File: src/rtl/uart_byte_rx.sv
// 8N1 UART receiver: 2-flop synchroniser, 3-sample majority vote per bit,
// one-cycle byte strobe and frame-error strobe.
module uart_byte_rx #(
    parameter int CLK_FREQ  = 50_000_000,
    parameter int BAUD_RATE = 921_600
) (
    input  logic       clk,
    input  logic       rst_n,
    input  logic       uart_rxd,
    output logic [7:0] rxd_data,
    output logic       rx_en,
    output logic       frame_err,
    output logic       rx_busy
);

    localparam int CLKS_PER_BIT = CLK_FREQ / BAUD_RATE;
    localparam int HALF         = CLKS_PER_BIT / 2;
    localparam int CW           = $clog2(CLKS_PER_BIT);

    localparam logic [CW-1:0] C_LAST = CW'(CLKS_PER_BIT - 1);
    localparam logic [CW-1:0] C_S0   = CW'(HALF - 1);
    localparam logic [CW-1:0] C_S1   = CW'(HALF);
    localparam logic [CW-1:0] C_DEC  = CW'(HALF + 1);

    generate
        if (CLKS_PER_BIT < 8) begin : g_bad_rate
            $error("uart_byte_rx: CLKS_PER_BIT must be at least 8");
        end
    endgenerate

    typedef enum logic [1:0] {
        IDLE,
        START,
        DATA,
        STOP
    } state_t;

    state_t        state, state_nxt;
    logic          sync1, sync2, hist, armed;
    logic [1:0]    fill;
    logic [CW-1:0] cnt, cnt_nxt;
    logic [2:0]    bit_cnt, bit_cnt_nxt;
    logic [7:0]    shreg, shreg_nxt;
    logic [1:0]    smp, smp_nxt;
    logic [7:0]    data_nxt;
    logic          en_nxt, err_nxt;
    logic          start_edge, maj, decide, wrap;

    // fill tracks when sync2 holds a real line sample rather than its reset value
    always_ff @(posedge clk or negedge rst_n) begin
        if (!rst_n) begin
            sync1 <= 1'b1;
            sync2 <= 1'b1;
            hist  <= 1'b1;
            fill  <= 2'd0;
            armed <= 1'b0;
        end else begin
            sync1 <= uart_rxd;
            sync2 <= sync1;
            hist  <= sync2;
            if (fill != 2'd2)
                fill <= fill + 2'd1;
            if (fill == 2'd2 && sync2)
                armed <= 1'b1;
        end
    end

    assign start_edge = armed & hist & ~sync2;
    assign maj        = (smp[0] & smp[1]) | (smp[0] & sync2) | (smp[1] & sync2);
    assign decide     = (cnt == C_DEC);
    assign wrap       = (cnt == C_LAST);

    always_comb begin
        state_nxt   = state;
        cnt_nxt     = wrap ? '0 : cnt + 1'b1;
        bit_cnt_nxt = bit_cnt;
        shreg_nxt   = shreg;
        smp_nxt     = smp;
        data_nxt    = rxd_data;
        en_nxt      = 1'b0;
        err_nxt     = 1'b0;
        if (cnt == C_S0)
            smp_nxt[0] = sync2;
        if (cnt == C_S1)
            smp_nxt[1] = sync2;
        unique case (state)
            IDLE: begin
                cnt_nxt = '0;
                if (start_edge) begin
                    state_nxt   = START;
                    // detection cycle already covers the first count of the bit
                    cnt_nxt     = CW'(1);
                    bit_cnt_nxt = 3'd0;
                end
            end
            START: begin
                if (decide && maj)
                    state_nxt = IDLE;
                else if (wrap)
                    state_nxt = DATA;
            end
            DATA: begin
                if (decide)
                    shreg_nxt = {maj, shreg[7:1]};
                if (wrap) begin
                    if (bit_cnt == 3'd7)
                        state_nxt = STOP;
                    else
                        bit_cnt_nxt = bit_cnt + 3'd1;
                end
            end
            STOP: begin
                if (decide) begin
                    state_nxt = IDLE;
                    if (maj) begin
                        data_nxt = shreg;
                        en_nxt   = 1'b1;
                    end else begin
                        err_nxt = 1'b1;
                    end
                end
            end
        endcase
    end

    always_ff @(posedge clk or negedge rst_n) begin
        if (!rst_n) begin
            state     <= IDLE;
            cnt       <= '0;
            bit_cnt   <= 3'd0;
            shreg     <= 8'h00;
            smp       <= 2'b11;
            rxd_data  <= 8'h00;
            rx_en     <= 1'b0;
            frame_err <= 1'b0;
            rx_busy   <= 1'b0;
        end else begin
            state     <= state_nxt;
            cnt       <= cnt_nxt;
            bit_cnt   <= bit_cnt_nxt;
            shreg     <= shreg_nxt;
            smp       <= smp_nxt;
            rxd_data  <= data_nxt;
            rx_en     <= en_nxt;
            frame_err <= err_nxt;
            rx_busy   <= (state_nxt != IDLE);
        end
    end

endmodule

File: config.mk
export PLATFORM = ihp-sg13g2
export DESIGN_NAME = uart_byte_rx
export DESIGN_NICKNAME = d
export VERILOG_FILES = /design/src/rtl/uart_byte_rx.sv
export SDC_FILE = /design/constraint.sdc
export NUM_CORES = 1
export LEC_CHECK = 0
export BUFFER_PORTS_ARGS = -buffer_cell sg13g2_buf_2
export CAP_MARGIN = 20
export CORE_MARGIN = 35
export CORE_UTILIZATION = 52
export CTS_BUF_LIST = sg13g2_buf_16
export CTS_CLUSTER_DIAMETER = 60
export DETAILED_ROUTE_END_ITERATION = 8
export GPL_TIMING_DRIVEN = 0
export MAX_ROUTING_LAYER = Metal4
export PLACE_DENSITY = 0.77
export SYNTH_ARGS = -nofsm -noshare
export SYNTH_HDL_FRONTEND = slang
export SYNTH_SLANG_ARGS = --single-unit
export TNS_END_PERCENT = 100
File: constraint.sdc
create_clock -name clk -period 1.1 [get_ports clk]
set_input_delay 0.165 -clock clk [delete_from_list [all_inputs] [get_ports clk]]
set_output_delay 0.165 -clock clk [all_outputs]
set_load 0.005 [all_outputs]
## Yosys cells after proc, flatten, opt, wreduce, memory -nomap -nowiden

Cells that the tools add are included.
W data, S select, Z words.

| cells by class | value |
|---|---|
| magnitude comparators | 0 |
| equal/unequal tests | 13 |
| divide/modulo/power cells | 0 |
| $add $sub $neg | 3 |
| multiplexer cells | 20 |
| shift operators | 0 |
| bitwise gates (word level) | 8 |
| multipliers | 0 |
| reduce and logical (&&, ||, !) cells | 8 |

Operator list:

| kind | count |
|---|---|
| $eq A6 B5 Y1 const B | 3 |
| $mux W2 | 6 |
| $mux W6 | 2 |
| $mux W3 | 3 |
| $ne A2 B2 Y1 const B | 4 |
| $pmux W2 S4 | 1 |
| $mux W1 | 7 |
| $add A6 B1 Y6 const B | 1 |
| $eq A2 B2 Y1 const B | 3 |
| $eq A6 B6 Y1 const B | 1 |
| $pmux W3 S2 | 1 |
| $and A1 B1 Y1 | 5 |
| $reduce_and A4 Y1 | 1 |
| $reduce_bool A2 Y1 | 2 |
| $add A3 B1 Y3 const B | 1 |
| $eq A3 B3 Y1 const B | 1 |
| $reduce_and A3 Y1 | 1 |
| $add A2 B1 Y2 const B | 1 |
| $eq A2 B1 Y1 const B | 1 |
| $logic_and A1 B1 Y1 | 2 |
| $logic_not A2 Y1 | 1 |
| $or A1 B1 Y1 | 2 |
| $reduce_and A2 Y1 | 1 |
| $not A1 Y1 | 1 |

| storage, ports and cells | value |
|---|---|
| flip-flop bits (word level) | 38 |
| output and inout port bits | 11 |
| latch bits | 0 |
| memory bits (writable) | 0 |
| word-level logic and storage cells | 67 |
| bits of input ports | 3 |
| memories kept | 0 |
| bits in read-only memories | 0 |

## Depth between registers and ports, before layout

Gate-level depths: netlist of run 1.

| depth | value |
|---|---|
| depth in word-level cells | 7 |
| depth in mapped cells | 5 |
| depth with buffers taken out | 4 |

## Least setup slack after synthesis of run 1

OpenSTA, ideal clock, no wires.

| timing path | value |
|---|---|
| path type | register to register |
| start point | reg cnt[3] |
| end point | reg shreg[7] |
| library setup time | 122 ps |
| clock period less this slack | 1,056 ps |
| arrival time | 934 ps |
| path buffers | 0 |
| path slack | 44 ps |
| data required time | 978 ps |
| stages on the path, launching flop included | 5 |
| cells stage by stage | dfrbpq_1 nand3b_1 or3_2 nor2_2 mux2_1 |

| between the ends | value |
|---|---|
| longest elaborated chain between the ends | 2 |

RTL lines:

| element | RTL line | source |
|---|---|---|
| start, declared | 41 | `logic [CW-1:0] cnt, cnt_nxt;` |
| start signal, assigned | 139 | `cnt <= cnt_nxt;` |
| $eq A6 B5 Y1 | 70 | `assign decide = (cnt == C_DEC);` |
| $reduce_and A2 Y1 (no source line) | n/a |  |
| end signal, assigned | 141 | `shreg <= shreg_nxt;` |
| end, declared | 43 | `logic [7:0] shreg, shreg_nxt;` |

No other way between the ends.
A chain may end at the register's enable or synchronous reset.

## Worst setup path after layout of run 1

| timing path | value |
|---|---|
| start point | reg cnt[4] |
| end point | reg rxd_data[0] |

| between the ends | value |
|---|---|
| longest elaborated chain between the ends | 2 |

RTL lines:

| element | RTL line | source |
|---|---|---|
| $eq A6 B5 Y1 | 70 |  |
| $reduce_and A3 Y1 (no source line) | n/a |  |
| end signal, assigned | 143 | `rxd_data <= data_nxt;` |
| end, declared | 10 | `output logic [7:0] rxd_data,` |

No other way between the ends.

==> out/qor.yml, run 1 <==
floorplan:
  start_util: 0.545
  rows: 19
  die_area_um2: 21000
  tapCellCount: 0
  pin_count: 14
  die_w_um: 145
  core_um2: 5340
  die_h_um: 145
final_layout:
  drive_gt1_frac: 0.236
  final_cell_mix: "32 x dfrbpq_1, 18 x mux2_1, 16 x buf_2, 16 x buf_1"
  antennaDiodeCount: 0
  multi_input_area_um2: 1010
  seq_area_um2: 1870
  syn_to_final_growth_pct: 26.6
  mostFrequentLayoutCell: "dfrbpq_1"
  nFillCells: 215
  finalNetCount: 177
placed_design:
  port_buffers: 13
  dpl.hpwl_mm: 3.14
  gp_congestion: 0.595
sta:
  tightest_slew_ps: 248
  rsz0062_at_grt: "true"
  period_share: 1.03
  period_minus_slack_ps: 1130
  timing.slew.headroom: 0.901
  hold_violations: 0
  setup_slack_ps: -33.0
  drv_fanout: 0
  holdWs_ps: 113
  finalSetupTns_ps: -175
  drv_slew: 0
  setup_viol: 8
  timing.fmax_ghz: 0.883
  skew_ps: 2.65
setup_path:
  cp_max_fo: 8
  end_kind: "register"
  critical_path_arrival_ps: 1170
  r2r_slack_ps: -30
  path_cells: "nand3b_1 -> buf_1 -> nor4_2 -> nand2_1 -> buf_4 -> buf_16 -> mux2_1"
  crit_type: "register to register"
  cp_slowest_cell: "dfrbpq_2"
  max_stage_delay_ps: 200
  cp.required_ps: 1140
  r2r-start: "cnt[4]$_DFF_PN0_"
  reg2reg_depth: 7
  start_kind: "register"
  worstReg2RegEnd: "rxd_data[0]$_DFFE_PN0P_"
synthesis:
  synth.avg_cell_area_um2: 22.4
  ys_ff_latch: 38
  syn-cell-area_um2: 2910
  synth_cells: 130
  syn_nets: 133
  synth_cell_types: 26
  synth.yosys.warnings: 1
  yosysSeqAreaShare: 0.639
min_path:
  whs_path_depth: 2
  min_from: "uart_rxd"
  min_path_type: "input port to register"
  holdPathEnd: "sync1$_DFF_PN1_"
status:
  status: "finished, violations left"
  violations: "negative setup slack"
cts:
  cts_buffers: 9
  tritoncts: "done"
  cts_sinks: 38
  ctsHoldBuffers: 0
  clockBufferDepth: 2
  root_buffer: "buf_16"
  clock_latency_ps: 160
  path_clk_slew_ps: 20
  htreeDepth: 3
route:
  ant_nets: 0
  wl_per_cell_um: 26.3
  via_per_inst: 6.24
  wl_metal3_mm: 2.00
  dr_total_vias: 1086
  wl_metal2_mm: 2.47
  drt_wl_total_mm: 4.58
  drc: 0
  firstDrtPassIters: 4
  drt_iter0_markers: 51
  wl_metal4_um: 116
global_routing:
  overflow: 0
  grt_pass1_wl_mm: 7.09
  grt_max_degree: 9
  antenna_found_initial: 0
  grtUsageTotal: 0.0407
  grt_pass1_vias: 1108
flow_run:
  maxCapViolations: 0
power:
  max-vdd-ir-drop_mv: 7.29
  p_leak_nw: 137
  powerDensity_nw_per_um2: 1100
## synthesized netlist by cell type (all sizes together)
| library cell | n | area, um2 |
|---|---|---|
| dfrbpq | 38 | 1860 |
| mux2 | 18 | 327 |
| nor2 | 11 | 83.5 |
| inv | 7 | 38.1 |
| nand2 | 7 | 50.8 |
| o21ai | 7 | 63.5 |
| nand2b | 5 | 50.8 |
| nand3 | 4 | 36.3 |
| xnor2 | 4 | 58.1 |
| xor2 | 4 | 58.1 |
| a21o | 3 | 38.1 |
| nand3b | 3 | 38.1 |
| nor2b | 3 | 27.2 |
| nor3 | 3 | 27.2 |
| nor4 | 3 | 43.5 |
| a21oi | 2 | 18.1 |
| buf | 2 | 23.6 |
| or2 | 2 | 18.1 |
| a221oi | 1 | 14.5 |
| and3 | 1 | 12.7 |
| nand4 | 1 | 10.9 |
| or3 | 1 | 14.5 |
## cell type report
type	instances	area share
clock inverter	2	0.00295
sequential	38	0.508
clock buffer	9	0.111
buffer	2	0.00639
timing repair buffer	33	0.0871
inverter	7	0.0103
multi-input combinational	83	0.275
## worst max-delay path by stage
stage	end	cells past startpoint	startpoint	slack, ps
2_1_floorplan	shreg[7]$_DFFE_PN0P_	4	cnt[3]$_DFF_PN0_	40
3_3_place_gp	shreg[6]$_DFFE_PN0P_	4	cnt[3]$_DFF_PN0_	-90
3_5_place_dp	rxd_data[0]$_DFFE_PN0P_	6	cnt[3]$_DFF_PN0_	-200
4_1_cts	rxd_data[0]$_DFFE_PN0P_	6	cnt[4]$_DFF_PN0_	7
5_1_grt	rxd_data[6]$_DFFE_PN0P_	7	cnt[5]$_DFF_PN0_	-100
6_report	rxd_data[0]$_DFFE_PN0P_	7	cnt[4]$_DFF_PN0_	-30
## per-layer routing
| layer | track usage | part of all wire |
|---|---|---|
| Metal5 | - | 0 |
| Metal3 | 0.0469 | 0.44 |
| Metal2 | 0.0735 | 0.54 |
| Metal4 | 0 | 0.025 |
## stage by stage
stage,instances,util,setup slack [ps],power [mW],instance area (um2)
2_1_floorplan,130,-,43.9,2.28,2910
3_3_place_gp,143,0.567,-85.5,2.34,3030
3_5_place_dp,151,0.578,-199,2.36,3090
4_1_cts,168,0.672,7.20,4.02,3590
5_1_grt,174,0.690,-100,4.15,3690
6_report,174,0.690,-33.0,4.05,3690
## kinds of logic (layout without fill, tap and decap cells)
| group | Yosys count | after routing | share of synthesized area |
|---|---|---|---|
| multiplexers | 18 | 18 | 0.112 |
| XOR/XNOR | 8 | 8 | 0.0399 |
| AO/OA/AOI/OAI | 13 | 13 | 0.0461 |
| AND/OR/NAND/NOR | 44 | 44 | 0.142 |
| buffers and inverters | 9 | 53 | 0.0212 |
| flip-flops | 38 | 38 | 0.639 |
## where the power goes
group	switching, mW	internal, mW
sequential	0.0703	2.02
combinational	0.171	0.147
clock	0.441	1.19
total	0.683	3.36
## flip-flops by register name, indices dropped and copies added, names as in the netlist
| register | cells |
|---|---|
| fill | 2 |
| state | 2 |
| rx_en | 1 |
| armed | 1 |
| smp | 2 |
| cnt | 6 |
| frame_err | 1 |
| bit_cnt | 3 |
| rxd_data | 8 |
| sync2 | 1 |
| sync1 | 1 |
| rx_busy | 1 |
| hist | 1 |
| shreg | 8 |
## critical path, delay by kind of cell, from the launching register on
family | cells | cell delay [ps]
AND/OR/NAND/NOR | 3 | 400
buffers and inverters | 3 | 290
flip-flops | 1 | 200
multiplexers | 1 | 130
## repair_timing
action	4_1_cts	5_1_grt
endpoints found under the setup margin	23	24
endpoints found under the hold margin	0	0
setup buffers	6	6
cloned	0	0
pin swaps	4	6
gates resized for setup	5	9
(Power assumes the default switching activity.)
==> run 2: changes to the inputs <==
--- a/config.mk
+++ b/config.mk
@@ -8,13 +8,12 @@
 export BUFFER_PORTS_ARGS = -buffer_cell sg13g2_buf_2
 export CAP_MARGIN = 20
 export CORE_MARGIN = 35
-export CORE_UTILIZATION = 52
+export CORE_UTILIZATION = 57
 export CTS_BUF_LIST = sg13g2_buf_16
 export CTS_CLUSTER_DIAMETER = 60
 export DETAILED_ROUTE_END_ITERATION = 8
-export GPL_TIMING_DRIVEN = 0
 export MAX_ROUTING_LAYER = Metal4
-export PLACE_DENSITY = 0.77
+export PLACE_DENSITY = 0.8
 export SYNTH_ARGS = -nofsm -noshare
 export SYNTH_HDL_FRONTEND = slang
 export SYNTH_SLANG_ARGS = --single-unit
==> constraint.sdc (replaced) <==
create_clock -name clk -period 1.3 [get_ports clk]
set_input_delay 0.195 -clock clk [delete_from_list [all_inputs] [get_ports clk]]
set_output_delay 0.195 -clock clk [all_outputs]
set_load 0.005 [all_outputs]
==> run 2 against run 1 <==
The run now ends clean. Worst hold slack better by 37 ps. Combinational power shrank 36%. Die area fell by 4.6%. Utilization up 3.3 points. Global-route usage grew 0.22 points. Clock-buffer cell count unchanged. First-iteration DRC count decreased by 18%. Largest cell class unchanged. Fmax shrank 6.1%.
==> out/qor.yml, run 2 (same netlist as run 1, synthesis figures left out) <==
sta:
  tightest_slew_ps: 310
  skew_ps: 3.74
  drv_fanout: 0
  timing.slew.headroom: 0.876
  hold_violations: 0
  setup_viol: 0
  rsz0062_at_grt: "false"
  drv_slew: 0
  timing.fmax_ghz: 0.829
  finalSetupTns_ps: 0
  period_share: 0.928
  period_minus_slack_ps: 1210
route:
  drt_iter0_markers: 42
  drt_wl_total_mm: 4.35
  wl_per_cell_um: 27.0
  firstDrtPassIters: 3
  ant_nets: 0
  dr_total_vias: 987
  via_per_inst: 6.13
  drc: 0
global_routing:
  antenna_found_initial: 0
  overflow: 0
  grt_pass1_wl_mm: 6.88
  grt_max_degree: 9
  grtUsageTotal: 0.0429
  grt_pass1_vias: 1098
cts:
  clock_latency_ps: 160
  cts_resized: 0
  path_clk_slew_ps: 20
  tritoncts: "done"
  clockBufferDepth: 2
  cts_setup_buffers: 0
  cts_sinks: 38
  htreeDepth: 3
  root_buffer: "buf_16"
  cts_buffers: 9
  ctsHoldBuffers: 0
final_layout:
  top_regs: "rxd_data (8), shreg (8), cnt (6)"
  fin_util: 0.723
  final_cell_mix: "38 x dfrbpq_1, 18 x mux2_1, 14 x buf_2"
  drive_gt1_frac: 0.168
  mostFrequentLayoutCell: "dfrbpq_1"
  antennaDiodeCount: 0
  seq_area_um2: 1860
  multi_input_area_um2: 991
  syn_to_final_growth_pct: 19.9
  nFillCells: 191
  finalNetCount: 164
power:
  internal_power_mw: 2.81
  p_seq_frac: 0.531
  clkPwrFrac: 0.408
  max-vdd-ir-drop_mv: 6.24
  switching_share: 0.164
  comb_power_share: 0.061
  p_switching_mw: 0.552
  powerDensity_nw_per_um2: 962
  p_leak_nw: 112
floorplan:
  die_w_um: 142
  die_h_um: 142
  core_um2: 4830
  tapCellCount: 0
  die_area_um2: 20000
  rows: 18
  start_util: 0.603
  pin_count: 14
min_path:
  min_path_type: "input port to register"
placed_design:
  gp_congestion: 0.602
  dpl.hpwl_mm: 3.16
  port_buffers: 13
setup_path:
  cp_slowest_cell: "dfrbpq_1"
  max_stage_delay_ps: 240
  end_kind: "register"
  crit_type: "register to register"
  path_cells: "nand3b_1 -> or3_2 -> nor2_2 -> mux2_1"
  cp.required_ps: 1340
  cp_max_fo: 8
  critical_path_arrival_ps: 1240
  start_kind: "register"
status:
  status: "finished, final reports clean"
flow_run:
  maxCapViolations: 0
run 2: path summary, 6_finish.rpt:
path	endpoint	cells past startpoint	slack, ps	start
hold / removal	sync1$_DFF_PN1_	2	150	uart_rxd
max in group asynchronous	bit_cnt[0]$_DFFE_PN0P_	2	730	rst_n
hold reg to reg	sync2$_DFF_PN1_	0	190	sync1$_DFF_PN1_
setup reg to reg	shreg[5]$_DFFE_PN0P_	4	90	cnt[3]$_DFF_PN0_
setup / recovery	shreg[5]$_DFFE_PN0P_	4	90	cnt[3]$_DFF_PN0_
min in group asynchronous	shreg[2]$_DFFE_PN0P_	1	270	rst_n
run 2: layer usage:
metal | GRT usage | routed length (um) | vias to the layer above
Metal5 | - | 0 | -
Metal4 | 0 | 53 | 0
Metal3 | 0.0469 | 1800 | 7
Metal2 | 0.0807 | 2490 | 438
Metal1 | - | - | 542
run 2: power by group through the flow:
| stage | clock network, mW | registers (mW) | logic, mW |
|---|---|---|---|
| 2_1_floorplan | 0 | 1.76 | 0.163 |
| 5_1_grt | 1.43 | 1.79 | 0.229 |
| 3_3_place_gp | 0 | 1.78 | 0.196 |
| 4_1_cts | 1.39 | 1.78 | 0.207 |
| 3_5_place_dp | 0 | 1.79 | 0.199 |
| 6_report | 1.37 | 1.78 | 0.205 |
run 2: cell type report:
cell class | instances | area share
Clock inverter | 2 | 0.00312
Clock buffer | 9 | 0.117
Sequential cell | 38 | 0.533
Timing Repair Buffer | 22 | 0.0530
Inverter | 7 | 0.0109
Multi-Input combinational cell | 83 | 0.283
run 2: worst max-delay path, delay by kind of cell, from the launching register on:
kind	cells	cell delay [ps]
simple gates	3	630
flops	1	240
mux	1	220
run 2: metrics by stage:
stage	cell area, um2	total power, mW	hold WS [ps]	std cells	worst slack [ps]
6_report	3490	3.36	150	161	93.2
5_1_grt	3490	3.46	151	161	39.1
4_1_cts	3490	3.38	144	161	90.6
3_5_place_dp	3080	1.99	187	150	115
3_3_place_gp	3080	1.98	191	150	187
2_1_floorplan	2910	1.93	184	130	244
==> run 3: changes to the inputs <==
--- a/config.mk
+++ b/config.mk
@@ -8,12 +8,12 @@
 export BUFFER_PORTS_ARGS = -buffer_cell sg13g2_buf_2
 export CAP_MARGIN = 20
 export CORE_MARGIN = 35
-export CORE_UTILIZATION = 57
+export CORE_UTILIZATION = 40
 export CTS_BUF_LIST = sg13g2_buf_16
 export CTS_CLUSTER_DIAMETER = 60
 export DETAILED_ROUTE_END_ITERATION = 8
+export HOLD_SLACK_MARGIN = 0.12
 export MAX_ROUTING_LAYER = Metal4
-export PLACE_DENSITY = 0.8
 export SYNTH_ARGS = -nofsm -noshare
 export SYNTH_HDL_FRONTEND = slang
 export SYNTH_SLANG_ARGS = --single-unit
==> run 3 against run 2 <==
Clock power is essentially flat. Non-clock buffer count did not move. Worst setup slack gained 50 ps. Register-to-register slack better by 50 ps. Final area is the same. Cell count unchanged. Via count fell by 4.7%. Total power shrank 0.39%. Sequential power is essentially flat. Flip-flop and latch count is the same. Critical path depth did not move. Critical path type unchanged. Largest power group unchanged.
==> out/qor.yml, run 3 (same netlist as run 1, synthesis figures left out) <==
status:
  status: "finished, final reports clean"
final_layout:
  seq_area_um2: 1860
  fin_cells: 161
  top_regs: "rxd_data (8), shreg (8), cnt (6)"
  syn_to_final_growth_pct: 19.9
  antennaDiodeCount: 0
  fin_util: 0.518
  drive_gt1_frac: 0.168
  multi_input_area_um2: 991
  final_cell_mix: "38 x dfrbpq_1, 18 x mux2_1, 14 x buf_2"
  finalNetCount: 164
  fin_area_um2: 3490
  nFillCells: 354
  mostFrequentLayoutCell: "dfrbpq_1"
global_routing:
  grt_pass1_vias: 1046
  overflow: 0
  antenna_found_initial: 0
  grt_pass1_wl_mm: 6.28
  grt_max_degree: 9
  grtUsageTotal: 0.0326
floorplan:
  die_area_um2: 24100
  pin_count: 14
  die_h_um: 155
  die_w_um: 155
  rows: 21
  tapCellCount: 0
  start_util: 0.432
  core_um2: 6740
route:
  drt_wl_total_mm: 3.90
  via_per_inst: 5.84
  dr_total_vias: 941
  drt_iter0_markers: 52
  firstDrtPassIters: 4
  wl_per_cell_um: 24.2
  ant_nets: 0
  drc: 0
cts:
  ctsHoldBuffers: 0
  path_clk_slew_ps: 20
  cts_resized: 0
  cts_buffers: 9
  root_buffer: "buf_16"
  cts_setup_buffers: 0
  htreeDepth: 3
  tritoncts: "done"
  clock_latency_ps: 160
  clockBufferDepth: 2
  cts_sinks: 38
power:
  p_leak_nw: 229
  finalPower_mw: 3.35
  max-vdd-ir-drop_mv: 7.33
  powerDensity_nw_per_um2: 958
placed_design:
  dpl.hpwl_mm: 2.95
  place_inst: 150
  dpl_worst_slack_ps: 141
  gp_congestion: 0.573
  placed_area_um2: 3080
  port_buffers: 13
setup_path:
  cp_max_fo: 6
  end_kind: "register"
  crit_type: "register to register"
  start_kind: "register"
  critical_path_arrival_ps: 1180
  cp.required_ps: 1320
sta:
  tightest_slew_ps: 367
  setup_viol: 0
  skew_ps: 2.08
  timing.slew.headroom: 0.854
  period_share: 0.890
  holdWs_ps: 144
  drv_slew: 0
  finalSetupTns_ps: 0
  hold_violations: 0
  timing.fmax_ghz: 0.865
  period_minus_slack_ps: 1160
  drv_fanout: 0
  setup_slack_ps: 144
  rsz0062_at_grt: "false"
flow_run:
  maxCapViolations: 0
min_path:
  min_path_type: "input port to register"
run 3: cell counts in the layout (fill, tap and decap cells not counted):
Identical to the previous run, type by type.
run 3: path summary, 6_finish.rpt:
kind,start,end,slack (ps),cells past startpoint
max,cnt[2]$_DFF_PN0_,bit_cnt[2]$_DFFE_PN0P_,140,4
min,uart_rxd,sync1$_DFF_PN1_,140,2
max reg2reg,cnt[2]$_DFF_PN0_,bit_cnt[2]$_DFFE_PN0P_,140,4
min reg2reg,sync1$_DFF_PN1_,sync2$_DFF_PN1_,190,0
max in group asynchronous,rst_n,state[0]$_DFF_PN0_,750,2
min in group asynchronous,rst_n,cnt[5]$_DFF_PN0_,260,1
run 3: routing by layer:
| layer | global-route usage | routed length, um | part of all wire | up-vias |
|---|---|---|---|---|
| Metal4 | 0 | 32 | 0.0082 | 0 |
| Metal5 | - | 0 | 0 | - |
| Metal2 | 0.0545 | 1980 | 0.51 | 395 |
| Metal3 | 0.0410 | 1890 | 0.48 | 8 |
| Metal1 | - | - | - | 538 |
run 3: power breakdown:
group	internal, mW	switching, mW
Clock	1.01	0.363
Sequential	1.71	0.0738
Combinational	0.0962	0.102
Total	2.81	0.539
run 3: cell type report:
type / count / share of cell area
clock buffer: 9 / 0.117
clock inverter: 2 / 0.00312
inverter: 7 / 0.0109
multi-input combinational: 83 / 0.283
sequential: 38 / 0.533
timing repair buffer: 22 / 0.0530
run 3: worst max-delay path, stage by stage, from the launching register on:
cell      delay, ps
dfrbpq_1        240
nand2b_1        150
nor4_1          360
nand3_1         160
o21ai_1         120
